This design was run with modified .lib files in place of the original ASAP7 PDK's. Gate delays, capacitances and power were changed (see the excerpt below), so these are not the results of the original ASAP7. The PDK's .lef, .gds and wire RC files are unchanged.

### src/rtl/l1_pkg.sv
`default_nettype none
// ============================================================================
// Module   : l1_pkg
// Purpose  : Shared state encoding and width helpers for the l1 layer blocks.
// Revision : 1.0
// ============================================================================
package l1_pkg;

    localparam logic [1:0] c_st_idle = 2'd0;
    localparam logic [1:0] c_st_run  = 2'd1;
    localparam logic [1:0] c_st_done = 2'd2;

    function automatic int idx_width(input int m);
        return (m > 1) ? $clog2(m) : 1;
    endfunction

    // Two extra bits cover the N-way sum plus the bias add.
    function automatic int yw_of(input int width);
        return 2 * width + 2;
    endfunction

endpackage
`default_nettype wire

### src/rtl/l1_neuron.sv
`default_nettype none
// ============================================================================
// Module   : l1_neuron
// Purpose  : Combinational N-input signed dot product plus bias with ReLU.
// Revision : 1.0
// ============================================================================
module l1_neuron
    import l1_pkg::*;
#(
    parameter int N     = 4,
    parameter int WIDTH = 8
) (
    input  logic [N*WIDTH-1:0]       x,
    input  logic [N*WIDTH-1:0]       w,
    input  logic [WIDTH-1:0]         b,
    output logic [yw_of(WIDTH)-1:0]  y
);

    localparam int YW = yw_of(WIDTH);

    logic signed [2*WIDTH-1:0] w_prod [N];
    logic signed [YW-1:0]      w_acc;

    for (genvar i = 0; i < N; i++) begin : g_prod
        assign w_prod[i] = $signed(x[i*WIDTH +: WIDTH]) * $signed(w[i*WIDTH +: WIDTH]);
    end

    always_comb begin
        w_acc = YW'($signed(b));
        for (int i = 0; i < N; i++) begin
            w_acc = w_acc + YW'(w_prod[i]);
        end
    end

    assign y = w_acc[YW-1] ? '0 : w_acc;

endmodule
`default_nettype wire

### src/rtl/l1_layer_sched.sv
`default_nettype none
// ============================================================================
// Module   : l1_layer_sched
// Purpose  : Time-multiplexes one l1_neuron over M neurons of a layer.
// Revision : 1.0
// ============================================================================
module l1_layer_sched
    import l1_pkg::*;
#(
    parameter int N     = 4,
    parameter int WIDTH = 8,
    parameter int M     = 4
) (
    input  logic                        clk,
    input  logic                        rst,
    input  logic                        cfg_we,
    input  logic [idx_width(M)-1:0]     cfg_addr,
    input  logic [N*WIDTH-1:0]          cfg_w,
    input  logic [WIDTH-1:0]            cfg_b,
    output logic                        cfg_busy,
    input  logic                        in_valid,
    output logic                        in_ready,
    input  logic [N*WIDTH-1:0]          in_x,
    output logic                        out_valid,
    input  logic                        out_ready,
    output logic [M*yw_of(WIDTH)-1:0]   out_y
);

    localparam int IW = idx_width(M);
    localparam int YW = yw_of(WIDTH);
    localparam logic [IW-1:0] c_last_idx = IW'(M - 1);

    logic [1:0]           r_state;
    logic [IW-1:0]        r_idx;
    logic [N*WIDTH-1:0]   r_x;
    logic [N*WIDTH-1:0]   r_w [M];
    logic [WIDTH-1:0]     r_b [M];
    logic [M*YW-1:0]      r_out_y;
    logic                 r_out_valid;

    logic                 w_cfg_ok;
    logic                 w_in_fire;
    logic                 w_out_fire;
    logic [YW-1:0]        w_y;

    assign in_ready   = (r_state == c_st_idle) && !rst;
    assign cfg_busy   = (r_state == c_st_run);
    assign out_valid  = r_out_valid;
    assign out_y      = r_out_y;

    // Writes during RUN are discarded so a run always sees one weight snapshot.
    assign w_cfg_ok   = cfg_we && (r_state != c_st_run) && (int'(cfg_addr) < M);
    assign w_in_fire  = in_valid && in_ready;
    assign w_out_fire = r_out_valid && out_ready;

    l1_neuron #(
        .N     (N),
        .WIDTH (WIDTH)
    ) u_neuron (
        .x (r_x),
        .w (r_w[r_idx]),
        .b (r_b[r_idx]),
        .y (w_y)
    );

    always_ff @(posedge clk) begin
        if (rst) begin
            r_state     <= c_st_idle;
            r_idx       <= '0;
            r_x         <= '0;
            r_out_y     <= '0;
            r_out_valid <= 1'b0;
            for (int k = 0; k < M; k++) begin
                r_w[k] <= '0;
                r_b[k] <= '0;
            end
        end else begin
            if (w_cfg_ok) begin
                r_w[cfg_addr] <= cfg_w;
                r_b[cfg_addr] <= cfg_b;
            end
            case (r_state)
                c_st_idle: begin
                    if (w_in_fire) begin
                        r_x     <= in_x;
                        r_idx   <= '0;
                        r_state <= c_st_run;
                    end
                end
                c_st_run: begin
                    r_out_y[r_idx*YW +: YW] <= w_y;
                    if (r_idx == c_last_idx) begin
                        r_state     <= c_st_done;
                        r_out_valid <= 1'b1;
                    end else begin
                        r_idx <= r_idx + 1'b1;
                    end
                end
                c_st_done: begin
                    if (w_out_fire) begin
                        r_out_valid <= 1'b0;
                        r_idx       <= '0;
                        r_state     <= c_st_idle;
                    end
                end
                default: begin
                    r_out_valid <= 1'b0;
                    r_idx       <= '0;
                    r_state     <= c_st_idle;
                end
            endcase
        end
    end

endmodule
`default_nettype wire

### config.mk
export PLATFORM = asap7
export DESIGN_NAME = l1_layer_sched
export DESIGN_NICKNAME = d
export VERILOG_FILES = /design/src/rtl/l1_pkg.sv /design/src/rtl/l1_neuron.sv /design/src/rtl/l1_layer_sched.sv
export SDC_FILE = /design/constraint.sdc
export NUM_CORES = 1
export LEC_CHECK = 0
export BC_NLDM_LIB_FILES = /design/modified/asap7sc7p5t_AO_RVT_FF_nldm_211120.lib /design/modified/asap7sc7p5t_INVBUF_RVT_FF_nldm_220122.lib /design/modified/asap7sc7p5t_OA_RVT_FF_nldm_211120.lib /design/modified/asap7sc7p5t_SIMPLE_RVT_FF_nldm_211120.lib /design/modified/asap7sc7p5t_SEQ_RVT_FF_nldm_220123.lib
export BUFFER_PORTS_ARGS = -buffer_cell BUFx4_ASAP7_75t_R
export CORE_MARGIN = 1
export CORE_UTILIZATION = 35
export CORNER = BC
export CTS_BUF_LIST = BUFx8_ASAP7_75t_R BUFx16f_ASAP7_75t_R
export CTS_CLUSTER_SIZE = 12
export DETAILED_ROUTE_END_ITERATION = 16
export PLACE_DENSITY = 0.6
export SYNTH_ARGS = -nofsm -noshare
export SYNTH_HDL_FRONTEND = slang
export SYNTH_SLANG_ARGS = --single-unit
### constraint.sdc
# times in ps, capacitances in fF
create_clock -name clk -period 1320 [get_ports clk]
set_input_delay 198 -clock clk [delete_from_list [all_inputs] [get_ports clk]]
set_output_delay 198 -clock clk [all_outputs]
set_load 0.5 [all_outputs]
### asap7_excerpts/config.mk
# Excerpt of asap7/config.mk
# The design's config.mk overrides what is set with ?=.
export DONT_USE_CELLS          = *x1p*_ASAP7* *xp*_ASAP7*
export DONT_USE_CELLS          += SDF* ICG*
export IO_PLACER_H             ?= M4
export IO_PLACER_V             ?= M5
export MIN_ROUTING_LAYER       ?= M2
export MIN_CLK_ROUTING_LAYER   ?= M4
export MAX_ROUTING_LAYER       ?= M7
### asap7_excerpts/tech.lef
# Excerpt of asap7/lef/asap7_tech_1x_201209.lef
LAYER M2
  TYPE ROUTING ;
  DIRECTION HORIZONTAL ;
  WIDTH 0.018 ;
  PITCH 0.045 0.036 ;
END M2
LAYER M3
  TYPE ROUTING ;
  DIRECTION VERTICAL ;
  PITCH 0.036 ;
  WIDTH 0.018 ;
END M3
LAYER M4
  TYPE ROUTING ;
  DIRECTION HORIZONTAL ;
  PITCH 0.048 ;
  WIDTH 0.024 ;
END M4
LAYER M5
  TYPE ROUTING ;
  DIRECTION VERTICAL ;
  PITCH 0.048 ;
  WIDTH 0.024 ;
END M5
LAYER M6
  TYPE ROUTING ;
  DIRECTION HORIZONTAL ;
  PITCH 0.064 ;
  WIDTH 0.032 ;
END M6
LAYER M7
  TYPE ROUTING ;
  DIRECTION VERTICAL ;
  PITCH 0.064 ;
  WIDTH 0.032 ;
  TYPE ROUTING ;
  DIRECTION VERTICAL ;
END M7
# Excerpt of asap7/lef/asap7sc7p5t_28_R_1x_220121a.lef
SITE asap7sc7p5t
  CLASS CORE ;
  SIZE 0.054 BY 0.270 ;
END asap7sc7p5t
### asap7_excerpts/setRC.tcl
# Excerpt of asap7/setRC.tcl
# Resistance in kohm and capacitance in fF, per um of wire. Final timing uses extracted values instead.
set_layer_rc -layer M2 -resistance 4.62311E-02 -capacitance 1.84542E-01
set_layer_rc -layer M3 -resistance 3.63251E-02 -capacitance 1.53955E-01
set_layer_rc -layer M4 -resistance 2.03083E-02 -capacitance 1.89434E-01
set_layer_rc -layer M5 -resistance 1.93005E-02 -capacitance 1.71593E-01
set_layer_rc -layer M6 -resistance 1.18619E-02 -capacitance 1.76146E-01
set_layer_rc -layer M7 -resistance 1.25311E-02 -capacitance 1.47030E-01
set_wire_rc -signal -resistance 3.23151E-02 -capacitance 1.73323E-01
set_wire_rc -clock -resistance 5.13971E-02 -capacitance 1.44549E-01
### asap7_excerpts/modified/cells.lib
/* modified .lib (not the original values) */
/* An excerpt, not the whole library; the values are the modified ones that the flow read. Cells:
   for some kinds of gate, the type with the most instances after synthesis (run 1). Some cells of
   the worst setup path after layout (run 1) are included. Delay tables are given for some arcs of
   that path, cut to the rows and columns near its slews and loads. Where several tables fit an
   arc's edges, the slowest sets its delay; tables that set no delay on this path are left out. The
   other tables are samples, cut to their first index points. All files have the units and
   conditions of the first. Everything else is left out. */
/* /design/modified/asap7sc7p5t_AO_RVT_FF_nldm_211120.lib (modified) */
library (asap7sc7p5t_AO_RVT_FF_nldm_211120) {
  delay_model : table_lookup;
  capacitive_load_unit (1,ff);
  leakage_power_unit : "1pW";
  time_unit : "1ps";
  voltage_unit : "1V";
  nom_voltage : 0.77;
  lu_table_template (delay_template_7x7_x1) {
    variable_1 : input_net_transition;
    variable_2 : total_output_net_capacitance;
  }
  cell (AO221x1_ASAP7_75t_R) {
    area : 0.1458;
    pin (Y) {
      direction : output;
      function : "(A1 * A2) + (B1 * B2) + (C)";
      timing () {
        related_pin : "B1";
        timing_sense : positive_unate;
        timing_type : combinational;
        when : "(A1 * !A2 * B2 * !C)";
        cell_fall (delay_template_7x7_x1) {
          index_1 ("10, 20, 40");
          index_2 ("0.72, 1.44");
          values ( \
            "28.4452, 32.0465", \
            "32.406, 35.9776", \
            "38.7476, 42.3829" \
          );
        }
      }
    }
    pin (A1) {
      direction : input;
      capacitance : 0.529642;
    }
    pin (A2) {
      direction : input;
      capacitance : 0.495114;
    }
    pin (B1) {
      direction : input;
      capacitance : 0.576139;
    }
    pin (B2) {
      direction : input;
      capacitance : 0.542962;
    }
    pin (C) {
      direction : input;
      capacitance : 0.539756;
    }
  }
  cell (AO32x1_ASAP7_75t_R) {
    area : 0.11664;
    leakage_power () {
      value : 106.985;
    }
    pin (Y) {
      direction : output;
      function : "(A1 * A2 * A3) + (B1 * B2)";
    }
    pin (A1) {
      direction : input;
      capacitance : 0.561492;
    }
    pin (A2) {
      direction : input;
      capacitance : 0.474434;
    }
    pin (A3) {
      direction : input;
      capacitance : 0.522622;
    }
    pin (B1) {
      direction : input;
      capacitance : 0.490768;
    }
    pin (B2) {
      direction : input;
      capacitance : 0.44752;
    }
  }
}
/* /design/modified/asap7sc7p5t_INVBUF_RVT_FF_nldm_220122.lib (modified) */
library (asap7sc7p5t_INVBUF_RVT_FF_nldm_211120) {
  lu_table_template (delay_template_7x7_x1) {
    variable_1 : input_net_transition;
    variable_2 : total_output_net_capacitance;
  }
  power_lut_template (power_template_7x7_x1) {
    variable_1 : input_transition_time;
    variable_2 : total_output_net_capacitance;
  }
  cell (BUFx2_ASAP7_75t_R) {
    area : 0.0729;
    leakage_power () {
      value : 142.645;
    }
    pin (Y) {
      direction : output;
      function : "A";
    }
    pin (A) {
      direction : input;
      capacitance : 0.715532;
    }
  }
  cell (BUFx3_ASAP7_75t_R) {
    area : 0.08748;
    pin (Y) {
      direction : output;
      function : "A";
      timing () {
        related_pin : "A";
        timing_sense : positive_unate;
        timing_type : combinational;
        cell_fall (delay_template_7x7_x1) {
          index_1 ("20, 40, 80");
          index_2 ("11.52, 23.04");
          values ( \
            "30.95, 41.7583", \
            "36.8135, 47.6731", \
            "45.0025, 55.9456" \
          );
        }
      }
    }
    pin (A) {
      direction : input;
      capacitance : 0.859956;
    }
  }
  cell (INVx1_ASAP7_75t_R) {
    area : 0.04374;
    leakage_power () {
      value : 54.7952;
    }
    pin (Y) {
      direction : output;
      function : "!A";
      timing () {
        related_pin : "A";
        timing_sense : negative_unate;
        timing_type : combinational;
        cell_rise (delay_template_7x7_x1) {
          index_1 ("20, 40, 80");
          index_2 ("1.44, 2.88, 5.76, 11.52");
          values ( \
            "11.9012, 16.5565, 24.3882, 39.8731", \
            "15.8478, 22.0839, 31.5269, 47.2571", \
            "21.4139, 29.7268, 42.4394, 61.4843" \
          );
        }
      }
      internal_power () {
        related_pin : "A";
        rise_power (power_template_7x7_x1) {
          index_1 ("5, 10, 20");
          index_2 ("0.72, 1.44");
          values ( \
            "0.16392, 0.168822", \
            "0.157827, 0.160777", \
            "0.159955, 0.161108" \
          );
        }
      }
    }
    pin (A) {
      direction : input;
      capacitance : 0.738413;
    }
  }
}
/* /design/modified/asap7sc7p5t_OA_RVT_FF_nldm_211120.lib (modified) */
library (asap7sc7p5t_OA_RVT_FF_nldm_211120) {
  lu_table_template (delay_template_7x7_x1) {
    variable_1 : input_net_transition;
    variable_2 : total_output_net_capacitance;
  }
  cell (OA21x2_ASAP7_75t_R) {
    area : 0.10206;
    leakage_power () {
      value : 164.566;
    }
    pin (Y) {
      direction : output;
      function : "(A1 * B) + (A2 * B)";
    }
    pin (A1) {
      direction : input;
      capacitance : 0.748212;
    }
    pin (A2) {
      direction : input;
      capacitance : 0.784673;
    }
    pin (B) {
      direction : input;
      capacitance : 0.769948;
    }
  }
  cell (OA22x2_ASAP7_75t_R) {
    area : 0.1458;
    pin (Y) {
      direction : output;
      function : "(A1 * B1) + (A1 * B2) + (A2 * B1) + (A2 * B2)";
      timing () {
        related_pin : "B2";
        timing_sense : positive_unate;
        timing_type : combinational;
        when : "(A1 * A2 * !B1)";
        cell_fall (delay_template_7x7_x1) {
          index_1 ("20, 40, 80");
          index_2 ("1.44, 2.88, 5.76");
          values ( \
            "31.8338, 35.2324, 40.8306", \
            "39.3211, 42.8204, 48.5105", \
            "49.8556, 53.5214, 59.375" \
          );
        }
      }
    }
    pin (A1) {
      direction : input;
      capacitance : 0.739085;
    }
    pin (A2) {
      direction : input;
      capacitance : 0.786005;
    }
    pin (B1) {
      direction : input;
      capacitance : 0.681476;
    }
    pin (B2) {
      direction : input;
      capacitance : 0.748029;
    }
  }
}
/* /design/modified/asap7sc7p5t_SIMPLE_RVT_FF_nldm_211120.lib (modified) */
library (asap7sc7p5t_SIMPLE_RVT_FF_nldm_250407) {
  lu_table_template (delay_template_7x7) {
    variable_1 : input_net_transition;
    variable_2 : total_output_net_capacitance;
  }
  power_lut_template (power_template_7x7) {
    variable_1 : input_transition_time;
    variable_2 : total_output_net_capacitance;
  }
  cell (AND2x2_ASAP7_75t_R) {
    area : 0.08748;
    cell_leakage_power : 148.965;
    leakage_power () {
      value : 148.965;
    }
    pin (Y) {
      direction : output;
      function : "(A * B)";
      timing () {
        related_pin : "A";
        timing_sense : positive_unate;
        timing_type : combinational;
        cell_rise (delay_template_7x7) {
          index_1 ("5, 10, 20");
          index_2 ("1.44, 2.88, 5.76");
          values ( \
            "17.7384, 20.7757, 26.0151", \
            "18.9223, 21.9568, 27.1893", \
            "21.0354, 24.0859, 29.3339" \
          );
        }
      }
    }
    pin (A) {
      direction : input;
      capacitance : 0.712564;
    }
    pin (B) {
      direction : input;
      capacitance : 0.727034;
    }
  }
  cell (FAx1_ASAP7_75t_R) {
    area : 0.20412;
    cell_leakage_power : 148.339;
    leakage_power () {
      value : 148.339;
    }
    pin (CON) {
      direction : output;
      function : "(!A * !B) + (!A * !CI) + (!B * !CI)";
      internal_power () {
        related_pin : "CI";
        rise_power (power_template_7x7) {
          index_1 ("5, 10, 20");
          index_2 ("0.72, 1.44");
          values ( \
            "0.654003, 0.658508", \
            "0.644379, 0.651442", \
            "0.629235, 0.639537" \
          );
        }
      }
    }
    pin (SN) {
      direction : output;
      function : "(A * B * !CI) + (A * !B * CI) + (!A * B * CI) + (!A * !B * !CI)";
    }
    pin (A) {
      direction : input;
      capacitance : 1.96155;
    }
    pin (B) {
      direction : input;
      capacitance : 2.1523;
    }
    pin (CI) {
      direction : input;
      capacitance : 1.58524;
    }
  }
  cell (MAJx2_ASAP7_75t_R) {
    area : 0.13122;
    pin (Y) {
      direction : output;
      function : "(A * B) + (A * C) + (B * C)";
      timing () {
        related_pin : "C";
        timing_sense : positive_unate;
        timing_type : combinational;
        when : "(!A * B)";
        cell_fall (delay_template_7x7) {
          index_1 ("5, 10, 20, 40");
          index_2 ("1.44, 2.88");
          values ( \
            "19.6735, 22.244", \
            "21.041, 23.6093", \
            "23.5079, 26.0706", \
            "27.4873, 30.1183" \
          );
        }
      }
    }
    pin (A) {
      direction : input;
      capacitance : 0.633685;
    }
    pin (B) {
      direction : input;
      capacitance : 1.20067;
    }
    pin (C) {
      direction : input;
      capacitance : 1.03398;
    }
  }
  cell (NAND2x1_ASAP7_75t_R) {
    area : 0.08748;
    cell_leakage_power : 68.6414;
    leakage_power () {
      value : 68.6414;
    }
    pin (Y) {
      direction : output;
      function : "(!A) + (!B)";
      timing () {
        related_pin : "B";
        timing_sense : negative_unate;
        timing_type : combinational;
        cell_rise (delay_template_7x7) {
          index_1 ("40, 80");
          index_2 ("0.72, 1.44");
          values ( \
            "18.5283, 23.6161", \
            "25.3669, 32.0662" \
          );
        }
      }
    }
    pin (A) {
      direction : input;
      capacitance : 0.927923;
    }
    pin (B) {
      direction : input;
      capacitance : 0.929273;
    }
  }
  cell (NOR2x1_ASAP7_75t_R) {
    area : 0.08748;
    cell_leakage_power : 39.9094;
    leakage_power () {
      value : 39.9094;
    }
    pin (Y) {
      direction : output;
      function : "(!A * !B)";
      timing () {
        related_pin : "A";
        timing_sense : negative_unate;
        timing_type : combinational;
        cell_fall (delay_template_7x7) {
          index_1 ("10, 20");
          index_2 ("5.76, 11.52");
          values ( \
            "34.2727, 56.6569", \
            "39.5915, 62.0033" \
          );
        }
      }
    }
    pin (A) {
      direction : input;
      capacitance : 1.03497;
    }
    pin (B) {
      direction : input;
      capacitance : 1.04898;
    }
  }
  cell (OR3x1_ASAP7_75t_R) {
    area : 0.08748;
    cell_leakage_power : 59.7015;
    leakage_power () {
      value : 59.7015;
    }
    pin (Y) {
      direction : output;
      function : "(A) + (B) + (C)";
      timing () {
        related_pin : "B";
        timing_sense : positive_unate;
        timing_type : combinational;
        cell_fall (delay_template_7x7) {
          index_1 ("20, 40");
          index_2 ("0.72, 1.44");
          values ( \
            "34.3864, 38.2967", \
            "39.7609, 43.7998" \
          );
        }
      }
    }
    pin (A) {
      direction : input;
      capacitance : 0.68638;
    }
    pin (B) {
      direction : input;
      capacitance : 0.643846;
    }
    pin (C) {
      direction : input;
      capacitance : 0.678581;
    }
  }
  cell (TIELOx1_ASAP7_75t_R) {
    area : 0.04374;
    cell_leakage_power : 2.25279;
    leakage_power () {
      value : 2.25279;
    }
    pin (L) {
      direction : output;
      function : "0";
    }
  }
  cell (XNOR2x2_ASAP7_75t_R) {
    area : 0.16038;
    cell_leakage_power : 222.286;
    leakage_power () {
      value : 222.286;
    }
    pin (Y) {
      direction : output;
      function : "(A * B) + (!A * !B)";
      timing () {
        related_pin : "A";
        timing_sense : non_unate;
        timing_type : combinational;
        cell_rise (delay_template_7x7) {
          index_1 ("5, 10");
          index_2 ("5.76, 11.52, 23.04, 46.08");
          values ( \
            "36.2785, 46.6445, 67.0764, 107.801", \
            "37.8285, 48.1995, 68.619, 109.351" \
          );
        }
      }
    }
    pin (A) {
      direction : input;
      capacitance : 0.984838;
    }
    pin (B) {
      direction : input;
      capacitance : 0.923049;
    }
  }
}
/* /design/modified/asap7sc7p5t_SEQ_RVT_FF_nldm_220123.lib (modified) */
library (asap7sc7p5t_SEQ_RVT_FF_nldm_220123) {
  lu_table_template (delay_template_7x7) {
    variable_1 : input_net_transition;
    variable_2 : total_output_net_capacitance;
  }
  power_lut_template (passive_power_template_7x1) {
    variable_1 : input_transition_time;
  }
  cell (DFFHQNx1_ASAP7_75t_R) {
    area : 0.2916;
    leakage_power () {
      value : 253.173;
    }
    pin (QN) {
      direction : output;
      function : "IQN";
    }
    pin (CLK) {
      direction : input;
      capacitance : 0.605532;
      internal_power () {
        when : "(!D * !QN)";
        fall_power (passive_power_template_7x1) {
          index_1 ("5, 10, 20");
          values ( \
            "0.751836, 0.745767, 0.740366" \
          );
        }
      }
    }
    pin (D) {
      direction : input;
      capacitance : 0.720766;
    }
    ff (IQN,IQNN) {
      clocked_on : "CLK";
      next_state : "!D";
    }
  }
  cell (DFFHQNx3_ASAP7_75t_R) {
    area : 0.32076;
    pin (QN) {
      direction : output;
      function : "IQN";
      timing () {
        related_pin : "CLK";
        timing_sense : non_unate;
        timing_type : rising_edge;
        cell_fall (delay_template_7x7) {
          index_1 ("10, 20");
          index_2 ("11.52, 23.04");
          values ( \
            "88.2677, 105.532", \
            "92.0356, 109.275" \
          );
        }
      }
    }
    pin (CLK) {
      direction : input;
      capacitance : 0.605722;
    }
    pin (D) {
      direction : input;
      capacitance : 0.721104;
    }
    ff (IQN,IQNN) {
      clocked_on : "CLK";
      next_state : "!D";
    }
  }
}
The following results are with the modified .lib, not the original.
# Use of the excerpt's cells after synthesis (run 1)
# synth_cells_by_type
cell,n,total_area_um2
INVx1,655,28.650
FAx1,276,56.337
DFFHQNx1,267,77.857
NOR2x1,263,23.007
OA21x2,145,14.799
XNOR2x2,140,22.453
BUFx2,134,9.769
NAND2x1,99,8.661
AO32x1,68,7.932
OR3x1,62,5.424
AND2x2,57,4.986
MAJx2,36,4.724
BUFx3,15,1.312
AO221x1,7,1.021
OA22x2,2,0.292
TIELOx1,1,0.044
other types (27),479,56.964
all cells,2706,324.230

# Cell delays on the worst setup path of the routed design (run 1)
# Loads are pin plus wire capacitance. Wire resistance can move a delay away from a plain table lookup.
# layout_launch
kind,register to register
launch_clk_at_ps,96.9
# layout_path_arcs
cell,arc,edges,wire_delay_in_ps,in_slew_ps,load_cap_fF,arc_delay_ps,t_out_ps
DFFHQNx3,CLK -> QN,rise -> fall,0.0,12.9,15.18,94.0,190.9
BUFx3,A -> Y,fall -> fall,1.5,62.6,22.13,47.5,239.9
NAND2x1,B -> Y,fall -> rise,5.7,56.7,0.59,20.3,265.9
OA211x2,B -> Y,rise -> rise,0.0,21.9,1.20,31.2,297.2
NOR2x1,A -> Y,rise -> fall,0.1,14.2,9.34,46.9,344.2
OR2x2,B -> Y,fall -> fall,7.1,94.2,5.29,60.5,411.7
INVx1,A -> Y,fall -> rise,0.3,30.5,11.33,42.6,454.6
FAx1,B -> SN,rise -> fall,1.2,75.8,0.94,46.9,502.7
INVx1,A -> Y,fall -> rise,0.1,28.1,2.00,15.5,518.2
FAx1,A -> SN,rise -> fall,0.1,19.7,0.82,32.0,550.3
INVx1,A -> Y,fall -> rise,0.1,22.0,2.09,14.4,564.8
FAx1,A -> SN,rise -> fall,0.1,18.5,0.86,32.3,597.2
[... 10 more ...],-,-,-,-,-,-,-
OA22x2,B2 -> Y,fall -> fall,0.2,79.6,0.59,47.6,918.3
OA211x2,C -> Y,fall -> fall,0.0,12.4,2.62,43.3,961.6
OR3x1,B -> Y,fall -> fall,0.1,20.1,0.70,34.3,996.0
AO221x1,B1 -> Y,fall -> fall,0.1,14.2,1.43,33.6,1029.6
AO221x1,B1 -> Y,fall -> fall,0.1,19.0,0.57,31.2,1061.0
OA211x2,C -> Y,fall -> fall,0.0,12.2,1.88,41.1,1102.2
AO221x1,B2 -> Y,fall -> fall,0.1,16.7,2.43,39.7,1141.9
MAJx2,C -> Y,fall -> fall,0.3,25.5,1.09,23.9,1166.2
MAJx2,C -> Y,fall -> fall,0.1,9.6,1.06,20.2,1186.5
XNOR2x2,A -> Y,fall -> rise,0.1,9.6,23.01,65.5,1252.1
BUFx6f,A -> Y,rise -> rise,2.2,103.6,27.42,41.1,1295.4
AO32x1,A1 -> Y,rise -> rise,8.4,48.8,0.81,36.3,1340.1
# layout_path_end
t_arrival_ps,1340.1
required_time_ps,1392.5
slack_ps,52.4

The following results are with the modified .lib, not the original.
==> results by stage, run 1 <==
Outcome:
- The run finished with clean final reports.

Timing:
- In the finished design, the share of the clock period the worst path needs comes to 96.03%.
- Setup slack on the critical path of the routed design comes to 52.39 ps.
- The setup skew after layout is 16.06 ps.
- The number of pins with negative max-slew slack in the final report came to 0.
- Setup repair after global routing left no endpoint under its margin.
- Based on the critical path, the design can be clocked at up to 788.9 MHz.
- The minimum period implied by the final worst setup slack is 1268 ps.
- At the pin with the least slew margin, the transition time is 230.6 ps.
- The final number of setup-violating endpoints is 0.
- The final sum of negative setup slack is 0 ps.
- The worst hold margin is 60.62 ps.
- The worst-case headroom to the max-slew limit is 27.94%.
- The number of endpoints with negative hold slack in the final report is 0.

Routing:
- The wire length per cell after detailed routing is 2.332 microns.
- For this run, design rule violations remaining after detail routing come to 0.
- Summed over all nets, wire length on M3 after detailed routing comes to 3589 microns.
- The first TritonRoute pass finished after 6 iterations.
- The routed via count divided by cell count is 6.972.
- The count of antenna-violating nets left after detailed routing is 0.
- In the final routing, the length of wire on M2 measures 2869 microns.
- The length of routed M4 wiring is 497 microns.
- For this block, the initial DRC count from the detailed router was 448.
- Summing over every cut layer, the via total after detailed routing is 21340.
- The aggregate routed wire length is 7138 microns.

Clock tree:
- The clock latency on the worst-skew pair is 103 ps.
- The sink count of the clock tree is 267.
- The number of buffers inserted for hold repair after clock tree synthesis is 0.
- The clock root buffer master is BUFx8.
- In this run the number of H-tree levels came out at 1.
- Clock-pin slew was measured on the worst setup and hold paths at 13 ps.
- The largest buffer count on any clock path is 3.
- The CTS buffer count is 26.
- TritonCTS built the clock tree.
- In this run, post-CTS repair resized a total of 0 instances.
- The number of setup buffers added after CTS is 0.

Worst setup path:
- The worst register-to-register path ends at out_y[39].
- The maximum fanout count along the critical path is 38.
- For flop-to-flop paths, the worst setup slack is 52 ps.
- The logic depth of the worst register-to-register path is 33.
- Data on the critical path arrives at its endpoint at 1340 ps.
- The cell type of the slowest stage on the worst timing path is DFFHQNx3.
- The critical setup path kind is register to register.
- The startpoint kind of the worst setup timing path is a register.
- The critical path's largest stage delay is 94 ps.
- At the worst endpoint, the required time is 1393 ps.
- STA classifies the critical path endpoint as a register.

Synth:
- Summing the areas of all fa, ha and maj instances in the mapped netlist gives 18.83% of the synthesized area.
- The sequential cell area fraction in the yosys report is 24.01%.
- Each instance of the synthesized netlist takes up on average 0.1198 sq um.
- After Yosys synthesis, XOR and XNOR cells account for 9.758% of the synthesized area.
- After synthesis, the netlist uses 43 different library cells.
- The synthesized-area fraction occupied by ao, oa, aoi and oai cells is 19.40%.
- The main combinational cell family by area after synthesis is compound AO/OA/AOI/OAI gates.
- In this run, synthesis produced a sequential element count of 267.
- The post-synthesis instance total is 2706.
- Of all flip-flops after synthesis, the portion carrying an async set or reset was 0%.
- The primary flip-flop cell chosen by synthesis mapping is DFFHQNx1.
- Summing the areas of all and, or, nand and nor instances in the mapped netlist gives 15.43% of the synthesized area.
- For this run, the number of Yosys warnings is 1.
- Summing every instance area after synthesis gives 324.2 sq um.

Global route:
- The first global-routing pass estimated 10920 microns of wire.
- The number of global-route vias before repair is 19220.
- Global routing consumed, over all layers together, 8.217% of the routing resources.
- The remaining global-route overflow is 0.
- Entering global routing, the biggest net connects 67 pins.

Placement:
- The minimum setup slack after placement is 73.80 ps.
- The post-DP HPWL is 5724 microns.
- The routability-driven placement congestion ratio is 0.6011.
- The number of cells after detailed placement is 3021.
- The count of buffers inserted at the top-level ports is 149.

Layout:
- The final net count is 3123.
- The number of antenna diodes in the final layout is 0.
- The final non-filler cell total is 3061.
- The fraction of final layout cells with drive strength greater than 1 is 28.53%.
- The area added between synthesis and finish is 7.478%.

Die:
- The width of the chip is 32.44 microns.
- The die covers 1052 sq um.
- The core footprint is 919.4 sq um.
- The I/O pin count is 154.
- The floorplan row count is 112.
- For this configuration, the core starts out at a cell density of 35.27%.
- Measured along the y axis, the die boundary spans 32.44 microns.

Power:
- The maximum ir drop on the vdd rail is 7.013 mV.
- The ratio of total power to cell area is 7255 nW/um^2.
- In this run the static leakage power is 329.0 nW.

Min path:
- The worst hold path was traced through 2 stages.
- The tightest min-delay check is of the register to register type.
- The path with the worst hold slack has its endpoint at r_w[3][21].
- In this run the most critical hold path is launched from r_w[3][21].

Job:
- The max-capacitance violation count is 0.
==> synthesized netlist by cell type, types with 2 or more instances <==
library cell	instances	share of area (%)
OR4x1	4	0.13
AO31x2	2	0.14
OR3x1	62	1.7
OA21x2	145	4.6
AO221x1	7	0.31
XOR2x2	54	2.7
AOI21x1	14	0.50
AND2x2	57	1.5
XNOR2x2	140	6.9
XNOR2x1	3	0.16
AO22x1	40	1.6
DFFHQNx1	267	24
BUFx6f	5	0.22
NAND2x1	99	2.7
OA211x2	74	2.7
NOR2x2	9	0.40
AO21x1	59	1.6
AND4x1	4	0.13
AOI211x1	2	0.11
OR2x2	43	1.2
OA22x2	2	0.090
AO32x1	68	2.4
INVx1	655	8.8
BUFx3	15	0.40
BUFx2	134	3.0
OAI21x1	133	4.8
NOR2x1	263	7.1
MAJx2	36	1.5
FAx1	276	17
AO211x2	4	0.29
AND5x1	3	0.11
AND3x1	16	0.43
==> power by group <==
group,switching [mW],total (mW),internal [mW]
registers,0.0291,0.389,0.360
logic,0.780,1.67,0.893
clock network,0.147,0.466,0.318
total,0.956,2.53,1.57
==> final cells by class <==
class / count / area [sq um]
inverters: 656 / 28.72
fillers: 4657 / 570.9
flip-flops and latches: 267 / 77.89
clock inverters: 14 / 1.225
repair buffers: 186 / 18.57
clock buffers: 26 / 7.902
well taps: 281 / 8.194
tie cells: 4 / 0.1750
multi-input cells: 1627 / 205.8
==> flip-flops by register name, summed over array words and instances (netlist names), named ones only <==
register / flops
out_valid: 1
out_y: 68
r_b: 32
r_idx: 2
r_state: 2
r_w: 128
r_x: 32
==> how the worst max path moves through the flow <==
stage	to	slack [ps]	cells after the start
floorplan	out_y[13]	58	36
global placement	out_y[13]	76	33
detailed placement	out_y[13]	74	33
CTS	out_y[13]	63	33
global route	out_y[13]	8	33
finish	out_y[39]	52	33
==> critical path: cells and delay by family, from the launching register on <==
kind            cells  cell delay, ps
buf+inv            10             234
simple gates        4             162
compound gates      8             304
flops               1              94
xor+xnor            1              65
fa+ha+maj          10             355
==> placed cells by master (no fill, tap or decap), types with 7 or more instances in the layout <==
master / n
AOI21x1: 14
OA211x2: 74
MAJx2: 36
INVx1: 667
AO32x1: 68
OAI21x1: 133
OR3x1: 59
BUFx4: 148
AO221x1: 7
NOR2x1: 262
BUFx3: 35
NOR2x2: 10
OR2x2: 43
AO21x1: 59
AND3x1: 16
XNOR2x2: 141
AND2x2: 57
NAND2x1: 99
DFFHQNx1: 266
BUFx16f: 23
FAx1: 276
AO22x1: 40
XOR2x2: 54
OA21x2: 145
==> metal layers <==
layer | vias up | track usage (%) | part of all wire (%)
M7 | - | 0 | 0
M6 | 0 | 0 | 0
M5 | 0 | 1.484 | 2.5
M4 | 168 | 1.052 | 7.0
M3 | 992 | 16.95 | 50
M2 | 12310 | 20.36 | 40
M1 | 7872 | - | -
==> cell families (layout without fill, tap and decap cells) <==
group                    Yosys count  after routing
buffers and inverters            811            882
AND/OR/NAND/NOR                  562            562
AO/OA/AOI/OAI                    556            556
adder cells (fa/ha/maj)          312            312
flip-flops                       267            267
XOR/XNOR                         197            197
other                              1              4
==> per-stage QoR <==
step | power [mW] | area (sq um) | utilization (%)
finish | 2.528 | 348.5 | 37.90
global route | 2.611 | 348.5 | 37.90
CTS | 2.542 | 348.5 | 37.90
detailed placement | 2.074 | 339.3 | 36.91
global placement | 2.076 | 339.3 | 36.91
floorplan | 1.976 | 324.4 | -
(Power assumes the default switching activity.)
==> run 2, diff against run 1 <==
--- a/config.mk
+++ b/config.mk
@@ -7,6 +7,7 @@
 export LEC_CHECK = 0
 export BC_NLDM_LIB_FILES = /design/modified/asap7sc7p5t_AO_RVT_FF_nldm_211120.lib /design/modified/asap7sc7p5t_INVBUF_RVT_FF_nldm_220122.lib /design/modified/asap7sc7p5t_OA_RVT_FF_nldm_211120.lib /design/modified/asap7sc7p5t_SIMPLE_RVT_FF_nldm_211120.lib /design/modified/asap7sc7p5t_SEQ_RVT_FF_nldm_220123.lib
 export BUFFER_PORTS_ARGS = -buffer_cell BUFx4_ASAP7_75t_R
+export CORE_ASPECT_RATIO = 1.1
 export CORE_MARGIN = 1
 export CORE_UTILIZATION = 35
 export CORNER = BC
@@ -16,4 +17,6 @@
 export PLACE_DENSITY = 0.6
 export SYNTH_ARGS = -nofsm -noshare
 export SYNTH_HDL_FRONTEND = slang
+export SYNTH_HIERARCHICAL = 1
+export SYNTH_MINIMUM_KEEP_SIZE = 0
 export SYNTH_SLANG_ARGS = --single-unit
The following results are with the modified .lib, not the original.
==> run 2 against run 1 <==
Effect of this change:
- clock power increased by 2%
- die area increased by 4.6%
- utilization shrank 0.18 points
- global-route usage is essentially flat
- flip-flop and latch count up 4
- combinational power is 71% lower
- non-clock buffer count shrank 4
- critical endpoint is now out_y[8]
- largest cell class unchanged
==> results by stage, run 2 <==
Outcome:
- The run finished with clean final reports.

Worst setup path:
- The number of buffers and inverters on the critical path is 7.
- The endpoint class of the critical path is a register.
- The cell with the most instances on the worst path is FAx1.
- The worst setup path is launched from a register.
- For the worst setup path, the data required time is 1396 ps.
- The worst setup path is of the register to register kind.
- STA puts the critical path data arrival time at 1342 ps.
- The maximum fanout count along the critical path is 34.
- The cell type of the slowest stage on the worst timing path is FAx1.
- The cell family contributing the most delay on the critical path is adder cells.
- For this run, the slowest stage of the critical path takes 111 ps.

Clock tree:
- The clock net in this run drives a total of 271 sinks.
- After clock tree synthesis, the clock-pin slew on the worst setup and hold paths is 13 ps.
- After clock tree synthesis, the setup repair step added 0 buffers.
- The number of buffers inserted for hold repair after clock tree synthesis is 0.
- In this run the number of H-tree levels came out at 1.
- The clock reaches the later pin of the worst-skew pair after 101 ps.
- The root buffer cell chosen for the clock tree is BUFx8.
- The CTS tree is done.
- The number of gates resized after CTS was 0.
- The largest buffer count on any clock path is 3.
- The CTS buffer count is 26.

Die:
- The core region is 960.5 sq um.
- The floorplan step defined a die boundary enclosing 1101 sq um.
- The die is 31.72 microns wide.
- The I/O pin count is 154.
- In this run the core area contains 120 standard-cell rows.
- The initial utilization of the core area, before any placement, comes to 35.41%.
- Measured along the y axis, the die boundary spans 34.70 microns.

Timing:
- After layout, the worst path uses 95.92% of the clock period.
- Setup repair after global routing left no endpoint under its margin.
- The number of endpoints with negative hold slack in the final report is 0.
- The number of pins with negative max-slew slack in the final report is 0.
- Measured against its own limit, the worst slew margin works out to 11.93%.
- For the finished layout, the period the worst path requires is 1266 ps.
- The setup skew after layout is 17.51 ps.
- The final sum of negative setup slack is 0 ps.
- The transition at the pin with the smallest max-transition slack is 281.8 ps.
- The final number of setup-violating endpoints is 0.
- The fmax is 789.8 MHz.

Routing:
- For this block, wires on M2 add up to 2939 microns.
- The first TritonRoute pass finished after 4 iterations.
- The wire length per cell after detailed routing is 2.254 microns.
- Using the TritonRoute via totals, the vias-per-cell ratio works out to 6.779.
- In this run, the number of DRC markers left after iteration 0 of detailed routing was 641.
- The final routed DRC violation total is 0.
- The total number of vias is 22540.
- After detailed routing, the M4 layer carries 453 microns of wire.
- The M3 wire length is 3924 microns.
- The aggregate routed wire length is 7491 microns.
- In this run the remaining antenna-violating nets after routing total 0.

Global route:
- The number of global-route vias before repair came to 21330.
- For this run the aggregate overflow at the end of global routing stands at 0.
- The total track usage is 8.213%.
- The first global-routing pass estimated 11570 microns of wire.
- The pin count of the biggest net entering global routing is 81.

Placement:
- The number of placed instances, taps included, is 3285.
- The routability-driven placement congestion ratio is 0.5736.
- The count of buffers inserted at the top-level ports is 153.
- Detailed placement finished with a half-perimeter wire length of 5635 microns.

Layout:
- The register with the most flip-flops in the layout has 128 of them.
- In the final layout, the share of cells above drive strength 1 is 28.68%.
- The final net count is 3368.
- In the layout the commonest cells are INVx1 (668), FAx1 (277), DFFHQNx1 (270).
- The number of antenna diodes is 0.
- The area added between synthesis and finish is 6.537%.
- The final non-filler cell total is 3324.
- The commonest non-fill, non-tap cell in the layout is INVx1.
- Counting flops per register, the top entry is r_w.

Synth:
- The count of yosys warnings during synthesis is 33.
- The average cell area after synthesis is 0.1141 sq um.
- The primary flip-flop cell chosen by synthesis mapping is DFFHQNx1.
- The commonest cells after synthesis are INVx1 (658), FAx1 (277), DFFHQNx1 (271).
- The area fraction of the dominant cell type after synthesis is 23.23%.
- The sequential cell area fraction in the yosys report is 23.23%.
- The fraction of registers with async set or reset after synthesis is 0%.
- By area the synthesized netlist is led by DFFHQNx1 (23%), FAx1 (17%), INVx1 (8.5%), AND2x2 (6.9%), AO21x1 (6.6%).
- The cell with the most instances after synthesis is INVx1.
- The post-synthesis instance total is 2982.
- The synthesized cell area is 340.1 sq um.
- The most area-hungry cell type in the Yosys netlist is DFFHQNx1.
- In this run, synthesis produced a sequential element count of 271.
- The number of distinct library cells after synthesis is 44.
- The synthesized net count is 3338.

Power:
- The ratio of total power to cell area is 3617 nW/um^2.
- The maximum ir drop on the vdd rail is 1.704 mV.
- In this run the static leakage power is 370.8 nW.

Min path:
- The classification of the worst-slack hold path is register to register.

Job:
- The tool flagged a number of max-cap violations equal to 0.
-- run 2: report_power, final --
group | switching, mW | internal [mW]
sequential | 0.00976 | 0.342
clock | 0.144 | 0.330
combinational | 0.240 | 0.244
-- run 2: cell families after synthesis --
group	share of synthesized area, %
XOR/XNOR	8.114
AO/OA/AOI/OAI	14.31
other	0.01286
AND/OR/NAND/NOR	23.71
buffers and inverters	12.68
flip-flops	23.23
adder cells (fa/ha/maj)	17.93
-- run 2: final cells by class --
type / count / area (sq um)
multi-input combinational: 1870 / 218.3
tap: 301 / 8.777
inverter: 660 / 28.91
timing repair buffer: 182 / 18.39
clock buffer: 28 / 8.398
clock inverter: 11 / 0.5103
tie: 1 / 0.04374
fill: 4995 / 598.2
sequential: 271 / 79.05
-- run 2: worst register-to-register path: cells and delay by family, from the launching register on --
kind / cells / stage delay, ps
adder cells (fa/ha/maj): 7 / 322
AND/OR/NAND/NOR: 6 / 305
AO/OA/AOI/OAI: 8 / 305
buffers and inverters: 7 / 180
flip-flops: 1 / 99
XOR/XNOR: 1 / 36
-- run 2: worst paths after layout --
| path | slack, ps | cells past startpoint | start | to |
|---|---|---|---|---|
| setup / recovery | 54 | 29 | register | out_y[8] |
| hold / removal | 61 | 2 | r_w[3][28] | r_w[3][28] |
| setup reg to reg | 54 | 29 | register | out_y[8] |
| hold reg to reg | 61 | 2 | r_w[3][28] | r_w[3][28] |
-- run 2: metrics by stage --
| stage | instance area (sq um) | hold slack, ps | total power [mW] | setup slack, ps | utilization, % |
|---|---|---|---|---|---|
| floorplan | 340.1 | 59.37 | 0.7918 | 233.9 | - |
| finish | 362.4 | 60.72 | 1.311 | 53.82 | 37.73 |
| global placement | 353.5 | 60.05 | 0.8477 | 88.35 | 36.80 |
| CTS | 362.4 | 61.03 | 1.319 | 70.68 | 37.73 |
| global route | 362.4 | 62.23 | 1.345 | 19.68 | 37.73 |
| detailed placement | 353.5 | 60.55 | 0.8488 | 80.52 | 36.80 |
-- run 2: layer usage --
layer,vias to the layer above,GRT usage (%),part of all wire (%)
M1,8603,-,-
M2,12910,18.77,39
M3,881,18.21,52
M4,142,1.292,6.0
M5,0,1.314,2.3
M6,0,0,0
M7,-,0,0
==> run 3, diff against run 2 <==
--- a/config.mk
+++ b/config.mk
@@ -6,7 +6,6 @@
 export NUM_CORES = 1
 export LEC_CHECK = 0
 export BC_NLDM_LIB_FILES = /design/modified/asap7sc7p5t_AO_RVT_FF_nldm_211120.lib /design/modified/asap7sc7p5t_INVBUF_RVT_FF_nldm_220122.lib /design/modified/asap7sc7p5t_OA_RVT_FF_nldm_211120.lib /design/modified/asap7sc7p5t_SIMPLE_RVT_FF_nldm_211120.lib /design/modified/asap7sc7p5t_SEQ_RVT_FF_nldm_220123.lib
-export BUFFER_PORTS_ARGS = -buffer_cell BUFx4_ASAP7_75t_R
 export CORE_ASPECT_RATIO = 1.1
 export CORE_MARGIN = 1
 export CORE_UTILIZATION = 35
@@ -14,7 +13,8 @@
 export CTS_BUF_LIST = BUFx8_ASAP7_75t_R BUFx16f_ASAP7_75t_R
 export CTS_CLUSTER_SIZE = 12
 export DETAILED_ROUTE_END_ITERATION = 16
-export PLACE_DENSITY = 0.6
+export DONT_BUFFER_PORTS = 1
+export PLACE_DENSITY = 0.58
 export SYNTH_ARGS = -nofsm -noshare
 export SYNTH_HDL_FRONTEND = slang
 export SYNTH_HIERARCHICAL = 1
The following results are with the modified .lib, not the original.
==> run 3 against run 2 <==
Effect of this change:
- register-to-register slack better by 22 ps
- worst setup slack gained 22 ps
- clock power decreased by 1%
- critical path depth rose by 2
- count of clock-buffer cells in the layout fell by 1
- fmax is 1.8% higher
- routed wire length increased by 0.57%
- first-iteration DRC count is 11% higher
- via count shrank 2.1%
==> results by stage, run 3 (same netlist as run 2, synthesis figures left out) <==
Die:
- The height of the chip is 34.70 microns.
- The die covers 1101 sq um.
- The die is 31.72 microns wide.
- The I/O pin count is 154.
- The initial core utilization is 35.41%.
- The floorplan row count is 120.
- In this run the standard cell core region covers 960.5 sq um.

Power:
- The cell leakage power is 347.2 nW.
- The ratio of total power to cell area is 3685 nW/um^2.
- The final total power is 1.276 mW.
- The maximum ir drop on the vdd rail is 1.779 mV.

Worst setup path:
- The critical setup path kind is register to register.
- In this run the critical register-to-register path is captured at out_y[9].
- The worst setup path is captured at a register.
- The arrival time at the worst endpoint is 1326 ps.
- The cell type of the slowest stage on the worst timing path is DFFHQNx3.
- The cell that appears most often on the critical path is FAx1.
- The register-to-register setup slack is 76 ps.
- The critical path capture point is out_y[9].
- The logic depth of the worst register-to-register path is 31.
- For the worst setup path, the data required time is 1402 ps.
- On the worst path, the slowest cell contributes a delay of 93 ps.
- Along the worst path, the maximum fanout reaches 41.
- The startpoint kind of the worst setup timing path is a register.

Global route:
- The first global-routing pass estimated 11410 microns of wire.
- The total track usage is 8.176%.
- The number of global-route vias before repair is 20540.
- Entering global routing, the biggest net connects 128 pins.
- After global routing the overflow that remains totals 0.

Placement:
- Before CTS, the worst setup slack after placement is 82.54 ps.
- At the end of routability-driven placement, the weighted congestion stood at 0.5826.
- During placement, the flow inserted port buffers numbering 0.
- Summed over all nets, the half-perimeter wirelength after detailed placement is 5549 microns.
- Once placement finished, the instance area stood at 337.1 sq um.
- The number of cells after detailed placement is 3125.

Clock tree:
- The clock latency on the worst-skew pair is 103 ps.
- Buffers inserted to repair hold after CTS numbered 0.
- After clock tree synthesis, the clock-pin slew on the worst setup and hold paths is 15 ps.
- Buffers added to address setup during post-CTS repair amount to 0.
- Buffers inserted during clock tree synthesis total 26.
- CTS saw 271 sinks.
- TritonCTS built the clock tree.
- In this run the number of H-tree levels came out at 1.
- The number of cells upsized or downsized after cts is 0.
- The tree is rooted in a BUFx8.
- Counting along the longest clock path gives a buffer depth of 3.

Job:
- Max-cap violations in this run came to 0.

Routing:
- The routed layout has 22070 vias.
- For this block, the initial DRC count from the detailed router was 710.
- The aggregate routed wire length is 7534 microns.
- Once detail routing completed, the nets flagged for antenna violations numbered 0.
- The wire length per cell after detailed routing is 2.380 microns.
- The first-pass detailed-route iteration total is 4.
- The final routed DRC violation total is 0.
- In the routed layout, each cell is associated on average with a via count of 6.972.

Timing:
- The worst path uses 94.22% of the clock period.
- The number of pins with negative max-slew slack in the final report was 0.
- Summed over all failing endpoints, the final setup total negative slack is 0 ps.
- The worst-case headroom to the max-slew limit is 12.13%.
- The number of endpoints with negative hold slack in the final report is 0.
- The final number of setup-violating endpoints is 0.
- The worst hold margin is 60.77 ps.
- Based on the critical path, the design can be clocked at up to 804.0 MHz.
- Setup repair after global routing left no endpoint under its margin.
- The minimum period implied by the final worst setup slack is 1244 ps.
- The final worst slack is 76.29 ps.
- The transition at the pin with the smallest max-transition slack is 281.2 ps.
- Across the routed clock network, the largest skew measured is 16.47 ps.

Layout:
- For this run, the share of the core covered by cells in the final layout is 36.06%.
- The commonest non-fill, non-tap cell in the layout is INVx1.
- The final net count is 3209.
- The register bank with the most flops is r_w.
- The number of antenna diodes is 0.
- The final design area excluding fillers is 346.3 sq um.
- In the layout the commonest cells are INVx1 (669), FAx1 (277), DFFHQNx1 (270).
- The flip-flop count of the largest register, all copies and words added is 128.
- The post-route netlist has 24.69% of its cells at a drive strength greater than 1.
- From synthesis to final layout, the design area changed by 1.826%.
- The finished layout holds 3165 standard cells, fillers aside.

Outcome:
- The run finished with clean final reports.

Min path:
- The min-delay analysis places its worst path in the category register to register.
-- run 3: changes by cell type in the layout (fill, tap and decap cells not counted) --
cell / previous run / this run
BUFx4: 153 / 0
BUFx6f: 4 / 3
NOR2x2: 3 / 2
OR3x2: 0 / 1
BUFx3: 25 / 19
NOR2x1: 236 / 237
BUFx8: 4 / 3
BUFx24: 0 / 1
INVx1: 668 / 669
OR3x1: 19 / 18
-- run 3: layout make-up --
type,count,area (sq um)
fill,4785,614.2
multi-input combinational,1870,218.2
sequential,271,79.05
inverter,660,28.91
tap,301,8.777
clock buffer,27,8.223
timing repair buffer,23,2.537
clock inverter,12,0.5540
tie,1,0.04374
-- run 3: per-layer routing --
| metal | routed length [microns] | part of all wire (%) | vias up | track usage (%) |
|---|---|---|---|---|
| M2 | 2818 | 37 | 12760 | 17.91 |
| M6 | 0 | 0 | 0 | 0 |
| M1 | - | - | 8284 | - |
| M4 | 527 | 7.0 | 159 | 1.847 |
| M5 | 197 | 2.6 | 0 | 1.485 |
| M7 | 0 | 0 | - | 0 |
| M3 | 3992 | 53 | 867 | 18.21 |
-- run 3: worst min-delay path by stage --
stage / end / slack (ps) / cells past startpoint / from
after CTS: r_w[3][16] / 61 / 2 / r_w[3][16]
after floorplan: r_b[3][0] / 59 / 2 / r_b[3][0]
after global routing: r_w[3][30] / 62 / 2 / r_w[3][30]
after global placement: r_w[3][4] / 60 / 2 / r_w[3][4]
after detailed placement: r_w[3][16] / 61 / 2 / r_w[3][16]
final: r_w[3][30] / 61 / 2 / r_w[3][30]
-- run 3: critical path: cells and delay by family (launching register included) --
kind,cells,cell delay [ps]
compound gates,6,224
flops,1,93
fa+ha+maj,6,260
xor+xnor,4,181
buf+inv,6,115
simple gates,9,339
-- run 3: power breakdown --
group          total [mW]  internal (mW)  switching (mW)  leakage, nW
combinational       0.455          0.220           0.235          258
sequential          0.352          0.342         0.00944         74.9
clock               0.470          0.325           0.145         14.0
total                1.28          0.887           0.389          347
